### config.mk
export PLATFORM = asap7
export DESIGN_NAME = neuron_accum_fa
export DESIGN_NICKNAME = d
export VERILOG_FILES = /design/src/rtl/neuron_accum_fa.sv
export SDC_FILE = /design/constraint.sdc
export NUM_CORES = 1
export LEC_CHECK = 0
export BUFFER_PORTS_ARGS = -buffer_cell BUFx2_ASAP7_75t_R
export CAP_MARGIN = 20
export CORE_AREA = 2 2 13 13.2
export CORNER = WC
export CTS_CLUSTER_SIZE = 28
export DETAILED_ROUTE_END_ITERATION = 6
export DIE_AREA = 0 0 15 15.2
export GPL_ROUTABILITY_DRIVEN = 0
export PLACE_DENSITY = 0.83
export SLEW_MARGIN = 5
export SYNTH_ARGS = -nofsm -noshare
export SYNTH_HDL_FRONTEND = slang
export SYNTH_SLANG_ARGS = --single-unit
### constraint.sdc
# times in ps, capacitances in fF
create_clock -name clk -period 1180 [get_ports clk]
set_clock_uncertainty 15 [all_clocks]
set_input_delay 177 -clock clk [delete_from_list [all_inputs] [get_ports clk]]
set_output_delay 177 -clock clk [all_outputs]
set_load 1 [all_outputs]
### src/rtl/neuron_accum_fa.sv
// Integrate-and-fire membrane accumulator: signed integrate, periodic leak, threshold fire, refractory hold.
// Optional clamping of the WIDTH+1-bit update result is enabled by defining NEURON_ACCUM_SAT_EN.
module neuron_accum_fa #(
    parameter int WIDTH       = 16,
    parameter int W_W         = 8,
    parameter int THRESH      = 1000,
    parameter int V_RESET     = 0,
    parameter int LEAK_SHIFT  = 4,
    parameter int LEAK_PERIOD = 16,
    parameter int REFRAC      = 3
) (
    input  logic             clk,
    input  logic             rst,
    input  logic             in_valid,
    output logic             in_ready,
    input  logic [W_W-1:0]   in_w,
    output logic             spike,
    output logic [WIDTH-1:0] vmem,
    output logic [7:0]       spike_cnt,
    output logic             refrac_act
);

    localparam int LCW = (LEAK_PERIOD > 1) ? $clog2(LEAK_PERIOD) : 1;
    localparam int RCW = (REFRAC > 1) ? $clog2(REFRAC) : 1;

    localparam logic [LCW-1:0]          LEAK_LAST   = LCW'(LEAK_PERIOD - 1);
    localparam logic [RCW-1:0]          REFRAC_LOAD = RCW'(REFRAC - 1);
    localparam logic signed [WIDTH-1:0] THRESH_V    = WIDTH'(THRESH);
    localparam logic signed [WIDTH-1:0] VRESET_V    = WIDTH'(V_RESET);

    localparam logic [0:0] S_INTEG  = 1'b0;
    localparam logic [0:0] S_REFRAC = 1'b1;

    logic [0:0]              state;
    logic [LCW-1:0]          leak_cnt;
    logic [RCW-1:0]          refrac_cnt;
    logic signed [WIDTH-1:0] vmem_q;

    logic                    tick;
    logic                    accept;
    logic                    fire;
    logic signed [WIDTH:0]   v_ext;
    logic signed [WIDTH:0]   leak_amt;
    logic signed [WIDTH:0]   l_ext;
    logic signed [WIDTH:0]   w_ext;
    logic signed [WIDTH:0]   s_ext;
    logic signed [WIDTH-1:0] s_nar;

    // Handshake decodes only from registered state; reset holds ready low.
    assign in_ready   = (state == S_INTEG) && !rst;
    assign refrac_act = (state == S_REFRAC);
    assign accept     = in_valid && in_ready;
    assign tick       = (leak_cnt == LEAK_LAST);
    assign vmem       = vmem_q;

    // Leak is taken before the weight so a coincident accept adds onto the leaked value.
    always_comb begin
        v_ext    = {vmem_q[WIDTH-1], vmem_q};
        leak_amt = v_ext >>> LEAK_SHIFT;
        l_ext    = tick ? (v_ext - leak_amt) : v_ext;
        w_ext    = {{(WIDTH + 1 - W_W){in_w[W_W-1]}}, in_w};
        s_ext    = accept ? (l_ext + w_ext) : l_ext;
    end

`ifdef NEURON_ACCUM_SAT_EN
    localparam logic signed [WIDTH:0] MAX_EXT = {2'b00, {(WIDTH - 1){1'b1}}};
    localparam logic signed [WIDTH:0] MIN_EXT = {2'b11, {(WIDTH - 1){1'b0}}};

    always_comb begin
        s_nar = WIDTH'(s_ext);
        if (s_ext > MAX_EXT) begin
            s_nar = WIDTH'(MAX_EXT);
        end else if (s_ext < MIN_EXT) begin
            s_nar = WIDTH'(MIN_EXT);
        end
    end
`else
    // Plain two's-complement wrap; a positive overflow may jump past the threshold.
    always_comb begin
        s_nar = WIDTH'(s_ext);
    end
`endif

    assign fire = (state == S_INTEG) && (s_nar >= THRESH_V);

    always_ff @(posedge clk or posedge rst) begin
        if (rst) begin
            leak_cnt <= '0;
        end else if (tick) begin
            leak_cnt <= '0;
        end else begin
            leak_cnt <= leak_cnt + LCW'(1);
        end
    end

    always_ff @(posedge clk or posedge rst) begin
        if (rst) begin
            state      <= S_INTEG;
            refrac_cnt <= '0;
        end else begin
            case (state)
                S_INTEG: begin
                    if (fire) begin
                        state      <= S_REFRAC;
                        refrac_cnt <= REFRAC_LOAD;
                    end
                end
                default: begin
                    if (refrac_cnt == '0) begin
                        state <= S_INTEG;
                    end else begin
                        refrac_cnt <= refrac_cnt - RCW'(1);
                    end
                end
            endcase
        end
    end

    // During refractory the membrane is pinned, so leak ticks there are simply lost.
    always_ff @(posedge clk or posedge rst) begin
        if (rst) begin
            vmem_q    <= VRESET_V;
            spike     <= 1'b0;
            spike_cnt <= 8'd0;
        end else if (state == S_INTEG) begin
            if (fire) begin
                vmem_q    <= VRESET_V;
                spike     <= 1'b1;
                spike_cnt <= spike_cnt + 8'd1;
            end else begin
                vmem_q <= s_nar;
                spike  <= 1'b0;
            end
        end else begin
            vmem_q <= VRESET_V;
            spike  <= 1'b0;
        end
    end

endmodule

==> summary.md <==
| Metric | Value |
|---|---|
| Fin Setup TNS | `-14.95 ps` |
| Max Cap Viol | `0` |
| Status | `finished, violations left` |
| Drt initial violations | `217` |
| Largest net degree at the start of global routing | `35` |
| Cell taking the most area after synthesis | `DFFASRHQNx1` |
| Worst-Margin Slew | `236.0 ps` |
| Top post-synthesis cells by area | `DFFASRHQNx1 18%, XNOR2x2 6.1%, NAND2x1 5.0%` |
| Worst-Skew Late Latency | `79 ps` |
| Max incr delay on CP | `99 ps` |
| DIE AREA | `228.0 µm²` |
| Flops & latches, synth | `32` |
| Worst path required time | `1217 ps` |
| Worst Setup Start Kind | `flop` |
| Clock slew at reported path FFs | `32 ps` |
| # diodes | `0` |
| Place WS | `-4.580 ps` |
| Placement Rows | `40` |
| Main synth FF type | `DFFASRHQNx1` |
| DRT Pass-1 Iters | `4` |
| Sequential cell area fraction in the yosys report | `0.1840` |
| Failing checks | `negative setup slack` |
| Synth top area share | `0.1840` |
| Share of layout cells above drive strength 1 | `0.4250` |
| CP max-delay cell | `DFFASRHQNx1` |
| Min-Delay Endpoint | `refrac_cnt[0]$_DFFE_PP0P_` |
| GRT Total Usage | `0.07816` |
| Vias per cell | `8.074` |
| ANT nets after route | `0` |
| Critical path type | `reg2reg` |
| Detailed Route WL | `1.558 mm` |
| Hold path start | `refrac_cnt[1]$_DFFE_PP0P_` |
| PD cells | `4406 nW/µm²` |
| Critical Path End Type | `flop` |
| DRC viols | `0` |
| Final hold vios | `0` |
| Commonest non-fill, non-tap cells in the layout | `68 x BUFx2, 38 x NAND2x1, 36 x AND2x2` |
| Post-Syn Instances | `529` |
| Global-route wire length before repair | `2.424 mm` |
| Core area | `117.8 µm²` |
| Reg2reg end | `spike_cnt[6]$_DFFE_PP0P_` |
| Async SR Flop Fraction | `1.000` |
| H-tree Lvls | `2` |
| Yosys Warn Count | `1` |
| Cts bufs inserted | `5` |
| Post-CTS Hold Buffers | `0` |
| Avg Cell Area, Syn | `0.1246 µm²` |
| Synthesis-to-layout area growth | `10.88%` |
| RSZ-0062 raised after global routing | `yes` |
| Vias in the first global route | `4919` |
| Final Cycle Share | `1.004` |
| Vias | `5547` |
| Cell Area, Placed | `70.95 µm²` |
| Clock sinks | `32` |
| Worst R2R Path Depth | `22` |
| Final Worst Setup Slack | `-4.729 ps` |
| Ports | `38` |
| Fmax | `844.1 MHz` |
| Most common cell after layout, fill and taps aside | `BUFx2` |
| Post-Syn Area | `65.92 µm²` |
| Slew HR | `0.2627` |
| HP Class | `reg2reg` |
| Drt wl/cell | `2.268 µm` |
| CP max FO | `6` |
| Flop2flop setup slack | `-5 ps` |
| Final non-filler cell area | `73.09 µm²` |
| CP Cell Sequence | `INVx2 -> AND2x4 -> FAx1 -> XNOR2x2 -> NOR2x1 -> XNOR2x2 -> FAx1 -> INVx2 -> BUFx3 -> AO211x2 -> AO32x1 -> OA211x2 -> OA221x2 -> MAJx2 -> OA211x2 -> AO32x2 -> AND3x1 -> AO221x1 -> OA211x2 -> AO31x2 -> OR4x1 -> XNOR2x2` |
| FF-to-FF Start | `vmem[4]$_DFF_PP0_` |
| Die Span X | `15 µm` |
| Clk buf depth | `2` |
| Clock tree from TritonCTS | `done` |
| Tmin final | `1185 ps` |
| LEAKAGE | `768.6 nW` |
| Total grt overflow | `0` |
| Maximum vdd drop | `2.235 mV` |
| Critical path arrival | `1222 ps` |
| Die Ht | `15.20 µm` |
| Max-slew violation count | `0` |
| Hold depth | `1` |
| Dpl hpwl | `1.208 mm` |
| Cell variety after synth | `47` |
| Starting density of the core | `0.5595` |
| Root buffer cell | `BUFx4` |
| Nets | `621` |
| Setup Viol. Count Final | `5` |
| IO Port Bufs | `37` |
flip-flops by register name (all words and copies together) (netlist names):
name / cells
spike_cnt: 8
spike: 1
leak_cnt: 4
refrac_act: 1
vmem: 16
refrac_cnt: 2
worst max-delay path by stage:
stage | start | slack, ps | to
2_1_floorplan | leak_cnt[0]$_DFF_PP0_ | -65 | spike_cnt[3]$_DFFE_PP0P_
3_3_place_gp | vmem[4]$_DFF_PP0_ | 21 | spike_cnt[6]$_DFFE_PP0P_
3_5_place_dp | vmem[4]$_DFF_PP0_ | -5 | vmem[12]$_DFF_PP0_
4_1_cts | vmem[4]$_DFF_PP0_ | 3 | spike_cnt[6]$_DFFE_PP0P_
5_1_grt | vmem[4]$_DFF_PP0_ | -36 | spike_cnt[4]$_DFFE_PP0P_
6_report | vmem[4]$_DFF_PP0_ | -5 | spike_cnt[6]$_DFFE_PP0P_
cell families (layout without fill, tap and decap cells):
logic type               count (synthesis)  after routing  synth area share
flip-flops                              32             32            0.1840
AND/OR/NAND/NOR                        234            234            0.3384
other                                    1             32         0.0006636
XOR/XNOR                                41             41            0.1013
buffers and inverters                   71            117           0.07476
AO/OA/AOI/OAI                          140            141            0.2765
adder cells (fa/ha/maj)                 10             10           0.02433
stage by stage:
stage | utilization | hold slack (ps) | power (mW) | std cells
after floorplan | - | 70.01 | 0.2662 | 560
after global placement | 0.6022 | 73.28 | 0.2897 | 666
after detailed placement | 0.6022 | 75.45 | 0.2933 | 666
after CTS | 0.6116 | 72.28 | 0.3134 | 677
after global routing | 0.6204 | 75.48 | 0.3344 | 687
final | 0.6204 | 71.81 | 0.3220 | 687
synth_stat cells (2+ instances only):
| master | instances |
|---|---|
| BUFx6f | 7 |
| AND3x1 | 28 |
| XNOR2x1 | 7 |
| AO211x2 | 8 |
| AND5x1 | 5 |
| INVx3 | 2 |
| XNOR2x2 | 25 |
| OR5x1 | 6 |
| AO221x1 | 5 |
| INVx1 | 27 |
| NOR2x1 | 26 |
| AOI211x1 | 9 |
| AOI221x1 | 3 |
| OA211x2 | 24 |
| OA21x2 | 24 |
| OAI21x1 | 12 |
| OR4x1 | 16 |
| NAND2x1 | 38 |
| AO32x1 | 5 |
| AND2x2 | 37 |
| AND4x1 | 20 |
| INVx2 | 8 |
| BUFx2 | 21 |
| NOR3x1 | 8 |
| XOR2x2 | 9 |
| BUFx4f | 2 |
| MAJx2 | 6 |
| OAI22x1 | 2 |
| AO31x2 | 5 |
| AOI22x1 | 5 |
| BUFx3 | 4 |
| AO21x1 | 27 |
| FAx1 | 4 |
| AOI21x1 | 5 |
| DFFASRHQNx1 | 32 |
| OR3x1 | 29 |
| NAND3x1 | 4 |
| OR2x2 | 15 |
where the power goes:
| part | switching, mW | total (mW) | internal [mW] |
|---|---|---|---|
| registers | 0.0152 | 0.0494 | 0.0341 |
| clock network | 0.00876 | 0.0184 | 0.00966 |
| logic | 0.134 | 0.254 | 0.119 |
final cells by class:
cell class	instances	area [µm²]
inverters	37	1.837
clock buffers	7	0.7873
tie cells	32	1.400
flip-flops and latches	32	12.13
well taps	80	2.333
repair buffers	72	5.322
multi-input cells	426	49.21
fillers	608	44.72
clock inverters	1	0.07290
metal layers:
layer,GRT usage,routed length [µm],up-vias
M7,0,0,-
M4,0.02127,198,32
M3,0.1703,811,437
M6,0,3,0
M5,0.01110,25,2
M1,-,-,2034
M2,0.1730,519,3042
repair_timing:
item	CTS	global route
pin swaps	3	27
setup buffers	3	9
setup endpoints to repair	9	23
gates resized for setup	0	5
gates cloned	0	1
critical path: cells and delay by family, from the launching register on:
kind	cells	cell delay (ps)
simple gates	4	148
xor+xnor	3	180
flops	1	99
buf+inv	3	94
fa+ha+maj	3	143
compound gates	9	474
Power figures use the tool's default switching activity.
